**config.mk**
```make
export PLATFORM = asap7
export DESIGN_NAME = instruction_fetch_flat
export DESIGN_NICKNAME = d
export VERILOG_FILES = /design/src/rtl/instruction_fetch_pkg.sv /design/src/rtl/instruction_fetch_if.sv /design/src/rtl/instruction_fetch_pc_next_logic.sv /design/src/rtl/instruction_fetch.sv /design/src/flat_wrapper.sv
export SDC_FILE = /design/constraint.sdc
export NUM_CORES = 1
export LEC_CHECK = 0
export BUFFER_PORTS_ARGS = -buffer_cell BUFx2_ASAP7_75t_R
export CAP_MARGIN = 20
export CORE_MARGIN = 1
export CORE_UTILIZATION = 50
export CORNER = TC
export CTS_CLUSTER_SIZE = 20
export DETAILED_ROUTE_END_ITERATION = 8
export GPL_ROUTABILITY_DRIVEN = 1
export PLACE_DENSITY = 0.83
export SETUP_SLACK_MARGIN = 2.0
export SKIP_LAST_GASP = 1
export SLEW_MARGIN = 15
export SYNTH_ARGS = -nofsm -noshare
export SYNTH_HDL_FRONTEND = slang
export SYNTH_HIERARCHICAL = 1
export SYNTH_MINIMUM_KEEP_SIZE = 0
export SYNTH_SLANG_ARGS = --single-unit
```
**constraint.sdc**
```tcl
# times in ps, capacitances in fF
create_clock -name Clock -period 470 [get_ports Clock]
set_clock_uncertainty 5 [all_clocks]
set_input_delay 23.5 -clock Clock [delete_from_list [all_inputs] [get_ports Clock]]
set_output_delay 23.5 -clock Clock [all_outputs]
set_load 2 [all_outputs]
```
**src/rtl/instruction_fetch_pkg.sv**
```systemverilog
// Shared definitions for the fetch stage: opcode/register encodings,
// instruction field positions, the NOP word and fetch-action encoding.
package instruction_fetch_pkg;

    localparam int ADDR_W  = 16;
    localparam int INSTR_W = 28;

    // Instruction field positions
    localparam int OPCODE_MSB = 27;
    localparam int OPCODE_LSB = 24;
    localparam int DST_MSB    = 23;
    localparam int DST_LSB    = 16;

    // Opcode encodings
    typedef enum logic [3:0] {
        OP_NOP = 4'h0,
        OP_STO = 4'h1,
        OP_ADD = 4'h2,
        OP_SUB = 4'h3,
        OP_LD  = 4'h4,
        OP_JMP = 4'h8
    } opcode_e;

    // Register encodings for the destination field
    typedef enum logic [7:0] {
        REG_R0 = 8'h00,
        REG_R1 = 8'h01,
        REG_R2 = 8'h02,
        REG_R3 = 8'h03
    } reg_e;

    // All-zero word decodes as NOP
    localparam logic [INSTR_W-1:0] NOP_INSTR = {OP_NOP, 24'h000000};

    // What the fetch stage does on the coming edge
    typedef enum logic [1:0] {
        ACT_ISSUE    = 2'd0,
        ACT_HOLD     = 2'd1,
        ACT_REDIRECT = 2'd2,
        ACT_JUMP     = 2'd3
    } fetch_action_e;

    // Opcode field of an instruction word
    function automatic logic [3:0] get_opcode(input logic [INSTR_W-1:0] instr);
        return instr[OPCODE_MSB:OPCODE_LSB];
    endfunction

    // JMP target: destination field zero-extended to an address
    function automatic logic [ADDR_W-1:0] get_jmp_target(input logic [INSTR_W-1:0] instr);
        return {8'h00, instr[DST_MSB:DST_LSB]};
    endfunction

endpackage

```
**src/rtl/instruction_fetch_if.sv**
```systemverilog
// Bus between the fetch stage, its program ROM and the decode stage.
interface instruction_fetch_if #(
    parameter int ADDR_W  = 16,
    parameter int INSTR_W = 28
);
    logic [ADDR_W-1:0]  oRomAddress;
    logic [INSTR_W-1:0] iRomInstruction;
    logic               iStall;
    logic               iBranchTaken;
    logic [ADDR_W-1:0]  iBranchTarget;
    logic [INSTR_W-1:0] oInstruction;
    logic               oInstrValid;
    logic [ADDR_W-1:0]  oInstrPC;
    logic [15:0]        oFetchCount;

    modport master (
        output oRomAddress, oInstruction, oInstrValid, oInstrPC, oFetchCount,
        input  iRomInstruction, iStall, iBranchTaken, iBranchTarget
    );

    modport slave (
        input  oRomAddress, oInstruction, oInstrValid, oInstrPC, oFetchCount,
        output iRomInstruction, iStall, iBranchTaken, iBranchTarget
    );
endinterface

```
**src/rtl/instruction_fetch_pc_next_logic.sv**
```systemverilog
// Combinational next-PC selector: redirect > stall > JMP > sequential.
module pc_next_logic
    import instruction_fetch_pkg::*;
#(
    parameter int ADDR_W = 16
) (
    input  logic [ADDR_W-1:0] pc,
    input  logic              stall,
    input  logic              redirect,
    input  logic [ADDR_W-1:0] redirect_target,
    input  logic              jmp_detect,
    input  logic [ADDR_W-1:0] jmp_target,
    output logic [ADDR_W-1:0] next_pc,
    output fetch_action_e     action
);

    // Priority mux choosing the next PC and the action for the IR side
    always_comb begin
        next_pc = pc;
        action  = ACT_HOLD;
        if (redirect) begin
            next_pc = redirect_target;
            action  = ACT_REDIRECT;
        end else if (stall) begin
            next_pc = pc;
            action  = ACT_HOLD;
        end else if (jmp_detect) begin
            next_pc = jmp_target;
            action  = ACT_JUMP;
        end else begin
            next_pc = pc + ADDR_W'(1);
            action  = ACT_ISSUE;
        end
    end

endmodule

```
**src/rtl/instruction_fetch.sv**
```systemverilog
// Fetch stage: PC register drives the ROM, fetched word is registered into
// the IR. Unconditional JMPs are resolved here and never issued downstream.
module instruction_fetch
    import instruction_fetch_pkg::*;
#(
    parameter int                ADDR_W   = 16,
    parameter int                INSTR_W  = 28,
    parameter logic [ADDR_W-1:0] RESET_PC = 16'd0
) (
    input  logic                 Clock,
    input  logic                 Reset,
    instruction_fetch_if.master  bus
);

    logic [ADDR_W-1:0]  pc_r;
    logic [INSTR_W-1:0] ir_r;
    logic               valid_r;
    logic [ADDR_W-1:0]  instr_pc_r;
    logic [15:0]        count_r;

    logic [ADDR_W-1:0]  next_pc_s;
    fetch_action_e      action_s;
    logic               jmp_s;
    logic [ADDR_W-1:0]  jmp_target_s;

    assign jmp_s        = (get_opcode(bus.iRomInstruction) == OP_JMP);
    assign jmp_target_s = ADDR_W'(bus.iRomInstruction[DST_MSB:DST_LSB]);

    pc_next_logic #(
        .ADDR_W (ADDR_W)
    ) u_pc_next (
        .pc              (pc_r),
        .stall           (bus.iStall),
        .redirect        (bus.iBranchTaken),
        .redirect_target (bus.iBranchTarget),
        .jmp_detect      (jmp_s),
        .jmp_target      (jmp_target_s),
        .next_pc         (next_pc_s),
        .action          (action_s)
    );

    // PC, IR, valid, issue PC and fetch counter update
    always_ff @(posedge Clock or posedge Reset) begin
        if (Reset) begin
            pc_r       <= RESET_PC;
            ir_r       <= NOP_INSTR;
            valid_r    <= 1'b0;
            instr_pc_r <= {ADDR_W{1'b0}};
            count_r    <= 16'd0;
        end else begin
            pc_r <= next_pc_s;
            case (action_s)
                ACT_REDIRECT: begin
                    valid_r <= 1'b0;
                end
                ACT_HOLD: begin
                    valid_r <= valid_r;
                end
                ACT_JUMP: begin
                    valid_r    <= 1'b0;
                    instr_pc_r <= pc_r;
                end
                ACT_ISSUE: begin
                    ir_r       <= bus.iRomInstruction;
                    instr_pc_r <= pc_r;
                    valid_r    <= 1'b1;
                    count_r    <= count_r + 16'd1;
                end
                default: begin
                    valid_r <= 1'b0;
                end
            endcase
        end
    end

    assign bus.oRomAddress  = pc_r;
    assign bus.oInstruction = ir_r;
    assign bus.oInstrValid  = valid_r;
    assign bus.oInstrPC     = instr_pc_r;
    assign bus.oFetchCount  = count_r;

endmodule

```
**src/flat_wrapper.sv**
```systemverilog
// flat-port wrapper written by rule: the top's interface ports become plain ports
module instruction_fetch_flat import instruction_fetch_pkg::*;
#(
    parameter int                ADDR_W   = 16,
    parameter int                INSTR_W  = 28,
    parameter logic [ADDR_W-1:0] RESET_PC = 16'd0
)
  (Clock, Reset, bus_oRomAddress, bus_oInstruction, bus_oInstrValid, bus_oInstrPC, bus_oFetchCount, bus_iRomInstruction, bus_iStall, bus_iBranchTaken, bus_iBranchTarget);
  instruction_fetch_if #(.ADDR_W(ADDR_W), .INSTR_W(INSTR_W)) bus_i ();
  input  logic Clock;
  input  logic Reset;
  output wire logic [$bits(bus_i.oRomAddress)-1:0] bus_oRomAddress;
  output wire logic [$bits(bus_i.oInstruction)-1:0] bus_oInstruction;
  output wire logic [$bits(bus_i.oInstrValid)-1:0] bus_oInstrValid;
  output wire logic [$bits(bus_i.oInstrPC)-1:0] bus_oInstrPC;
  output wire logic [$bits(bus_i.oFetchCount)-1:0] bus_oFetchCount;
  input wire logic [$bits(bus_i.iRomInstruction)-1:0] bus_iRomInstruction;
  input wire logic [$bits(bus_i.iStall)-1:0] bus_iStall;
  input wire logic [$bits(bus_i.iBranchTaken)-1:0] bus_iBranchTaken;
  input wire logic [$bits(bus_i.iBranchTarget)-1:0] bus_iBranchTarget;
  assign bus_oRomAddress = bus_i.oRomAddress;
  assign bus_oInstruction = bus_i.oInstruction;
  assign bus_oInstrValid = bus_i.oInstrValid;
  assign bus_oInstrPC = bus_i.oInstrPC;
  assign bus_oFetchCount = bus_i.oFetchCount;
  assign bus_i.iRomInstruction = bus_iRomInstruction;
  assign bus_i.iStall = bus_iStall;
  assign bus_i.iBranchTaken = bus_iBranchTaken;
  assign bus_i.iBranchTarget = bus_iBranchTarget;
  instruction_fetch #(.ADDR_W(ADDR_W), .INSTR_W(INSTR_W), .RESET_PC(RESET_PC)) u_core (.Clock(Clock), .Reset(Reset), .bus(bus_i));
endmodule
```
==> results.toml, run 1 <==
[run_status]
status = "completed"

[route]
wl_m3_um = 718
wl_m4_um = 130
vias = 5078
wl_per_cell_um = 1.71
drc = 0
vias_per_cell = 6.23
ant_nets = 0
routed_wl_um = 1400
firstDrtPassIters = 4
drtIter0Drc = 103
drt-m2-wl_um = 474
top_layer_used = "M5"

[sta]
tightest_slew_ps = 226
max_freq_mhz = 3200
setup_viol = 0
drv_slew = 0
final.period_utilization_pct = 66.6
layout_min_cycle_time_ps = 313
slew_headroom_pct = 29.3
rsz0062_at_grt = "false"
fin_setup_tns_ps = 0
holdWs_ps = 1.34
worst_slack_ps = 157
timing_hold_violations_final = 0

[yosys]
synthTopCellsByArea = "DFFASRHQNx1, OA21x2, NAND2x1, INVx1, XNOR2x2"
yosys.area.top_type = "DFFASRHQNx1"
synth_cells = 442
synth_top_area_share_pct = 46.5
synthArstFlopShare_pct = 100
synth_cell_types = 39
ys.flop_type = "DFFASRHQNx1"
yosysWarnings = 34
yosys_register_bits = 77
avgSynthCellArea_sq_um = 0.142
synth-seq-area-share_pct = 46.5
syn_area_sq_um = 62.8

[clocking]
cts_buffers = 9
path_clk_slew_ps = 26
cts_tree = "built"
cts_max_path_buffers = 2
ctsResizeCount = 0
cts-root-buf = "BUFx4"
clk_latency_ps = 64
cts_hold_buffers = 85
cts_sinks = 77
cts-htree-levels = 3
cts_setup_buffers = 0

[floorplanning]
die-area_sq_um = 174
io_pins = 125
core_area_sq_um = 123
die_w_um = 13.2
die_y_um = 13.2
fp-row-count = 41
initial_core_util_pct = 51.0

[setup_path]
startpoint = "bus_iRomInstruction[27]"
cp.required_ps = 510
cp_max_fo = 14
worstPathArrival_ps = 353
startpoint_type = "input port"
r2r-start = "u_core/bus.oRomAddress[0]$_DFF_PP0_"
end_kind = "flop"
crit_type = "in2reg"

[place]
pre_cts_ws_ps = 107
dpl.hpwl_um = 1010
io_buffer_count = 124
gp_congestion = 0.574

[global_routing]
grt_pass1_vias = 4867
grt_pass1_wl_um = 2280
grt_max_degree = 54
overflow = 0
track_usage_pct = 9.96

[power_and_ir_drop]
power_uw = 581
p_per_area_nw_per_um2 = 6900
max-vdd-ir-drop_v = 0.00405
p_leak_uw = 0.0548
seqPwrFrac_pct = 41.1
sw_frac_of_total_pct = 35.6
p_int_uw = 374
clock_power_share_pct = 21.9
p_switching_uw = 207
power_frac_comb_pct = 37.0

[finish]
layout_commonest_cell = "BUFx2"
syn_to_final_growth_pct = 34.2
register_area_sq_um = 29.2
layout_common_cells = "BUFx2, INVx1, DFFASRHQNx1, TIEHIx1, NAND2x1"
fillers = 629
multi_input_area_sq_um = 27.3
antenna_cells = 0
nets = 776
fin_util_pct = 68.4
drive_above_1_share_pct = 46.7

[flow_run]
drv_cap = 0

[worst_hold_path]
min_path_type = "in2async"
-- critical path, stage by stage --
cell     delay [ps]
BUFx2            16
BUFx2            19
INVx1             9
OR4x1            17
INVx1            11
BUFx3            30
AO21x1           39
OR5x1            67
OR3x1            49
OR5x1            56
XNOR2x1          15
-- cell families after synthesis --
family | Yosys count | share of synthesized area [%]
buffers and inverters | 116 | 9.83
AND/OR/NAND/NOR | 121 | 18.4
other | 2 | 0.139
AO/OA/AOI/OAI | 108 | 20.4
XOR/XNOR | 18 | 4.67
flip-flops | 77 | 46.5
-- cell type report --
class                   count  share of cell area (%)
repair buffers            215                    18.8
tie cells                  85                    4.41
clock buffers              12                    1.59
clock inverters             4                   0.450
well taps                  82                    2.84
flip-flops and latches     77                    34.7
multi-input cells         247                    32.4
inverters                  93                    4.85
-- worst paths after layout --
path | to | slack, ps | cells after the start
setup / recovery | u_core/bus.oFetchCount[15]$_DFFE_PP0P_ | 157 | 11
hold / removal | u_core/bus.oInstruction[8]$_DFFE_PP0P_ | 1 | 2
setup reg to reg | u_core/bus.oRomAddress[11]$_DFF_PP0_ | 168 | 5
hold reg to reg | u_core/bus.oInstrValid$_DFFE_PP0N_ | 55 | 1
max in group asynchronous | u_core/bus.oInstruction[21]$_DFFE_PP0P_ | 331 | 3
min in group Clock | u_core/bus.oInstruction[9]$_DFFE_PP0P_ | 7 | 4
-- sequential cells by signal (all words and copies together) (netlist names) --
signal / cells
u_core/bus.oFetchCount: 16
u_core/bus.oInstruction: 28
u_core/bus.oRomAddress: 16
u_core/bus.oInstrValid: 1
u_core/bus.oInstrPC: 16
-- synth_stat cells (3+ instances only) --
| cell type | number |
|---|---|
| AND2x2 | 16 |
| AND3x1 | 7 |
| AND4x1 | 8 |
| AO21x1 | 14 |
| AO221x1 | 7 |
| AO31x2 | 3 |
| AOI21x1 | 9 |
| BUFx2 | 16 |
| BUFx6f | 4 |
| DFFASRHQNx1 | 77 |
| INVx1 | 93 |
| NAND2x1 | 54 |
| OA21x2 | 49 |
| OA22x2 | 10 |
| OAI21x1 | 6 |
| OR2x2 | 9 |
| OR3x1 | 8 |
| OR4x1 | 6 |
| OR5x1 | 4 |
| XNOR2x2 | 14 |
-- power by group through the flow --
stage | sequential [uW] | clock [uW] | combinational (uW)
floorplan | 240 | 0 | 149
global placement | 243 | 0 | 199
detailed placement | 244 | 0 | 202
CTS | 239 | 127 | 215
global route | 241 | 133 | 226
finish | 239 | 127 | 215
-- layer usage --
metal	track usage (%)	vias to the layer above
M4	3.12	91
M5	4.01	0
M6	0	0
M7	0	-
M2	20.9	2737
M1	-	1911
M3	20.9	339
-- stage by stage --
stage                     std cells  instance area (sq um)
after floorplan                 525                   66.4
final                           815                   84.2
after detailed placement        713                   76.2
after global placement          713                   76.2
after global routing            815                   84.2
after CTS                       814                   84.1
Note: power is estimated with default switching activity, not from simulation.
==> run 2, diff against run 1 <==
--- a/config.mk
+++ b/config.mk
@@ -8,12 +8,12 @@
 export BUFFER_PORTS_ARGS = -buffer_cell BUFx2_ASAP7_75t_R
 export CAP_MARGIN = 20
 export CORE_MARGIN = 1
-export CORE_UTILIZATION = 50
+export CORE_UTILIZATION = 49
 export CORNER = TC
 export CTS_CLUSTER_SIZE = 20
 export DETAILED_ROUTE_END_ITERATION = 8
 export GPL_ROUTABILITY_DRIVEN = 1
-export PLACE_DENSITY = 0.83
+export PLACE_DENSITY = 0.84
 export SETUP_SLACK_MARGIN = 2.0
 export SKIP_LAST_GASP = 1
 export SLEW_MARGIN = 15
==> constraint.sdc (replaced) <==
# times in ps, capacitances in fF
create_clock -name Clock -period 260 [get_ports Clock]
set_clock_uncertainty 5 [all_clocks]
set_input_delay 13 -clock Clock [delete_from_list [all_inputs] [get_ports Clock]]
set_output_delay 13 -clock Clock [all_outputs]
set_load 2 [all_outputs]
==> run 2 against run 1 <==
Net effect:
- clock power rose by 87%
- worst hold slack gained 2.2 ps
- first-iteration DRC count increased by 37%
- die area is 1.7% higher
- setup slack got worse by 150 ps
- register-to-register slack worse by 160 ps
- largest cell class unchanged
- highest routed layer unchanged
==> results.toml, run 2 (synthesized netlist as in run 1, its figures left out) <==
[global_routing]
grtUsagem4_pct = 3.18
grt_util_m2_pct = 22.3
track_usage_pct = 11.0
grt_max_degree = 53
grt_pass1_vias = 5287
overflow = 0
grt_pass1_wl_um = 2510
grt-busiest-layer = "M3"
grt.m3_usage_pct = 23.4

[route]
vias = 5555
drc = 0
wl_per_cell_um = 1.79
routed_wl_um = 1620
drtIter0Drc = 141
firstDrtPassIters = 4
vias_per_cell = 6.14
ant_nets = 0

[clocking]
clk_latency_ps = 64
cts_max_path_buffers = 2
path_clk_slew_ps = 24
cts-root-buf = "BUFx4"
cts-htree-levels = 3
cts_tree = "built"
cts_buffers = 9
cts_sinks = 77

[place]
io_buffer_count = 124
gp_congestion = 0.600
dpl.hpwl_um = 1110
pre_cts_ws_ps = -56.2

[sta]
worst_slack_ps = 4.20
holdWs_ps = 3.52
layout_min_cycle_time_ps = 256
drv_slew = 0
timing_hold_violations_final = 0
setup_viol = 0
max_freq_mhz = 3910
slew_headroom_pct = 63.4
fin_setup_tns_ps = 0
final.period_utilization_pct = 98.4
tightest_slew_ps = 117
rsz0062_at_grt = "true"

[setup_path]
cp_num_buf_inv = 0
startpoint_type = "flop"
cp_max_fo = 4
slowest_stage = "DFFASRHQNx1"
path_cells = "OR5x1 -> OR3x1 -> OR5x1 -> XNOR2x1"
crit_type = "reg2reg"
worstPathArrival_ps = 297
slowest_delay_ps = 65
cp_top_family = "simple AND/OR/NAND/NOR gates"
end_kind = "flop"
worst_path_most_repeated_cell = "OR5x1"
cp.required_ps = 301

[floorplanning]
die_w_um = 13.3
die_y_um = 13.3
core_area_sq_um = 125
fp-row-count = 41
io_pins = 125
initial_core_util_pct = 50.2
die-area_sq_um = 177

[power_and_ir_drop]
p_leak_uw = 0.0652
power_uw = 1130
max-vdd-ir-drop_v = 0.00768
p_per_area_nw_per_um2 = 12300

[finish]
drive_above_1_share_pct = 54.0
syn_to_final_growth_pct = 47.3
largest_reg_flops = 28
fillers = 554
nets = 865
antenna_cells = 0
layout_common_cells = "BUFx2, INVx1, DFFASRHQNx1, TIEHIx1, NAND2x1"
layout_commonest_cell = "BUFx2"

[worst_hold_path]
min_path_type = "in2reg"

[flow_run]
drv_cap = 0

[run_status]
status = "completed"
## run 2: through the flow
step | cell area (sq um) | cells | utilization [%]
floorplan | 67.4 | 525 | -
global placement | 81.1 | 758 | 64.9
detailed placement | 81.1 | 758 | 64.9
CTS | 91.6 | 893 | 73.3
global route | 92.4 | 904 | 74.0
finish | 92.4 | 904 | 74.0
## run 2: tightest hold or removal path: cells and delay by family
| kind | cells | cell delay (ps) |
|---|---|---|
| buffers and inverters | 3 | 53 |
| AOI/OAI and AO/OA | 1 | 23 |
## run 2: path summary, 6_finish.rpt
| check | from | endpoint | slack, ps | cells after the start |
|---|---|---|---|---|
| max | u_core/bus.oFetchCount[2]$_DFFE_PP0P_ | u_core/bus.oFetchCount[15]$_DFFE_PP0P_ | 4 | 4 |
| min | bus_iRomInstruction[16] | u_core/bus.oInstruction[16]$_DFFE_PP0P_ | 4 | 4 |
| max reg2reg | u_core/bus.oFetchCount[2]$_DFFE_PP0P_ | u_core/bus.oFetchCount[15]$_DFFE_PP0P_ | 4 | 4 |
| min reg2reg | u_core/bus.oInstrValid$_DFFE_PP0N_ | u_core/bus.oInstrValid$_DFFE_PP0N_ | 57 | 1 |
| max in group asynchronous | Reset | u_core/bus.oInstrPC[13]$_DFFE_PP0P_ | 131 | 6 |
| min in group asynchronous | Reset | u_core/bus.oInstruction[23]$_DFFE_PP0P_ | 15 | 5 |
## run 2: routing by layer
layer	wire, um	vias up
M1	-	2086
M2	516	2887
M3	838	459
M4	164	123
M5	102	0
M6	0	0
M7	0	-
## run 2: cell type report
class / instances / area (sq um) / area share, %
Timing Repair Buffer: 304 / 23.3 / 25.3
Multi-Input combinational cell: 247 / 27.7 / 30.0
Sequential cell: 77 / 29.2 / 31.6
Clock inverter: 2 / 0.175 / 0.189
Tap cell: 82 / 2.39 / 2.59
Tie cell: 85 / 3.72 / 4.02
Clock buffer: 14 / 1.62 / 1.75
Inverter: 93 / 4.27 / 4.62
## run 2: repair_timing
action	in CTS	in global routing
setup buffers	1	2
endpoints found under the hold margin	70	10
resized for setup	0	2
gates cloned	0	0
pin swaps	1	0
hold buffers	118	9
setup endpoints to repair	2	4
## run 2: power breakdown
| part | total [uW] | internal [uW] | switching, uW | leakage [uW] |
|---|---|---|---|---|
| Sequential | 425 | 386 | 39.1 | 0.0142 |
| Combinational | 471 | 243 | 228 | 0.0488 |
| Clock | 237 | 115 | 121 | 0.00220 |
==> run 3, diff against run 2 <==
--- a/config.mk
+++ b/config.mk
@@ -10,10 +10,9 @@
 export CORE_MARGIN = 1
 export CORE_UTILIZATION = 49
 export CORNER = TC
-export CTS_CLUSTER_SIZE = 20
 export DETAILED_ROUTE_END_ITERATION = 8
 export GPL_ROUTABILITY_DRIVEN = 1
-export PLACE_DENSITY = 0.84
+export PLACE_DENSITY = 0.77
 export SETUP_SLACK_MARGIN = 2.0
 export SKIP_LAST_GASP = 1
 export SLEW_MARGIN = 15
==> constraint.sdc (replaced) <==
# times in ps, capacitances in fF
create_clock -name Clock -period 260 [get_ports Clock]
set_clock_uncertainty 5 [all_clocks]
set_input_delay 39 -clock Clock [delete_from_list [all_inputs] [get_ports Clock]]
set_output_delay 39 -clock Clock [all_outputs]
set_load 2 [all_outputs]
==> run 3 against run 2 <==
Net effect:
- clock power grew 8.4%
- cell area decreased by 4.6%
- critical path depth is 6 higher
- cell count is 7.9% lower
- fmax is 0.94% lower
- register-to-register slack about the same
- non-clock buffer count is 71 lower
==> results.toml, run 3 (synthesized netlist as in run 1, its figures left out) <==
[run_status]
status = "completed"

[sta]
slew_headroom_pct = 65.1
timing_hold_violations_final = 0
setup_viol = 0
final.period_utilization_pct = 99.3
rsz0062_at_grt = "true"
layout_min_cycle_time_ps = 258
tightest_slew_ps = 112
max_freq_mhz = 3870
drv_slew = 0
holdWs_ps = 4.50

[setup_path]
reg2reg_slack_ps = 5
startpoint_type = "input port"
reg2reg_to = "u_core/bus.oFetchCount[15]$_DFFE_PP0P_"
worstPathArrival_ps = 299
r2r-start = "u_core/bus.oFetchCount[2]$_DFFE_PP0P_"
end_kind = "flop"
cp.required_ps = 301
startpoint = "bus_iRomInstruction[27]"
reg2reg_depth = 4
crit_type = "in2reg"
cp_max_fo = 4

[finish]
drive_above_1_share_pct = 50.3
layout_common_cells = "BUFx2, INVx1, DFFASRHQNx1, TIEHIx1, BUFx3"
fin_util_pct = 70.6
register_area_sq_um = 29.2
nets = 794
syn_to_final_growth_pct = 40.5
fillers = 645
layout_commonest_cell = "BUFx2"
fin_area_sq_um = 88.2
largest_reg_flops = 28
multi_input_area_sq_um = 27.9
fin_cells = 833
antenna_cells = 0

[power_and_ir_drop]
p_leak_uw = 0.0617
p_switching_uw = 385
clock_power_share_pct = 22.8
p_int_uw = 741
seqPwrFrac_pct = 37.7
p_per_area_nw_per_um2 = 12800
sw_frac_of_total_pct = 34.2
power_frac_comb_pct = 39.5
max-vdd-ir-drop_v = 0.00923

[route]
drc = 0
ant_nets = 0
wl_per_cell_um = 1.76
vias = 5137
drtIter0Drc = 114
vias_per_cell = 6.17
routed_wl_um = 1470
firstDrtPassIters = 4
drt-m2-wl_um = 499
wl_m4_um = 156
wl_m3_um = 726

[clocking]
cts-root-buf = "BUFx4"
cts_max_path_buffers = 2
cts_buffers = 9
cts_sinks = 77
clk_latency_ps = 65
cts_tree = "built"
path_clk_slew_ps = 26
cts-htree-levels = 3

[global_routing]
grt_pass1_vias = 4876
grt_pass1_wl_um = 2330
grt_max_degree = 34
overflow = 0
track_usage_pct = 10.2

[worst_hold_path]
worstHoldStart = "bus_iBranchTarget[13]"
min_to = "u_core/bus.oRomAddress[13]$_DFF_PP0_"
whs_path_depth = 3
min_path_type = "in2reg"

[place]
gp_congestion = 0.580
post-place-cells = 765
dpl.hpwl_um = 1120
io_buffer_count = 124
dpl_cell_area_sq_um = 81.7

[floorplanning]
die_w_um = 13.3
initial_core_util_pct = 50.2
die-area_sq_um = 177
fp-row-count = 41
die_y_um = 13.3
core_area_sq_um = 125
io_pins = 125

[flow_run]
drv_cap = 0
==> run 3: timing repair <==
| action | 4_1_cts | 5_1_grt |
|---|---|---|
| hold buffers | 40 | 4 |
| gates resized for setup | 7 | 7 |
| setup buffers | 2 | 6 |
| pin swaps | 4 | 3 |
| hold endpoints to repair | 61 | 4 |
| endpoints found under the setup margin | 5 | 11 |
==> run 3: power groups by stage <==
stage	clock, uW	combinational [uW]	sequential (uW)
after floorplan	0	279	435
after global placement	0	420	431
after detailed placement	0	426	433
after CTS	257	440	424
after global routing	269	467	428
final	257	445	424
==> run 3: worst max-delay path by stage <==
stage                                                   to  slack, ps  cells past startpoint
finish              u_core/bus.oFetchCount[15]$_DFFE_PP0P_          2                     10
global route        u_core/bus.oFetchCount[15]$_DFFE_PP0P_         -2                      4
CTS                 u_core/bus.oFetchCount[15]$_DFFE_PP0P_          1                      4
detailed placement  u_core/bus.oFetchCount[15]$_DFFE_PP0P_        -73                     10
global placement    u_core/bus.oFetchCount[15]$_DFFE_PP0P_        -68                     10
floorplan           u_core/bus.oFetchCount[15]$_DFFE_PP0P_        -79                     10
==> run 3: area by class of cell <==
class                   count  share of cell area, %
tie cells                  85                   4.22
clock buffers              13                   1.90
repair buffers            233                   21.2
flip-flops and latches     77                   33.1
inverters                  93                   4.91
clock inverters             3                  0.331
well taps                  82                   2.71
multi-input cells         247                   31.6
==> run 3: through the flow <==
step,setup TNS (ps),setup WS (ps),power [uW]
finish,0,1.77,1130
global route,-2.28,-2.25,1160
CTS,0,1.44,1120
detailed placement,-2383,-72.6,859
global placement,-2273,-68.0,851
floorplan,-1481,-78.8,714
==> run 3: critical path, cell delays in order <==
cell,delay [ps]
BUFx12f,14
INVx5,5
OR4x1,16
INVx2,11
OR2x6,27
AND2x4,18
OR5x1,56
OR3x1,41
OR5x1,54
XNOR2x1,15
==> run 3: metal layers <==
| layer | GRT usage [%] | vias to the layer above | share of wire [%] |
|---|---|---|---|
| M6 | 0 | 0 | 0 |
| M4 | 3.29 | 96 | 11 |
| M2 | 21.7 | 2716 | 34 |
| M7 | 0 | - | 0 |
| M5 | 4.64 | 0 | 5.9 |
| M3 | 20.8 | 379 | 49 |
| M1 | - | 1946 | - |
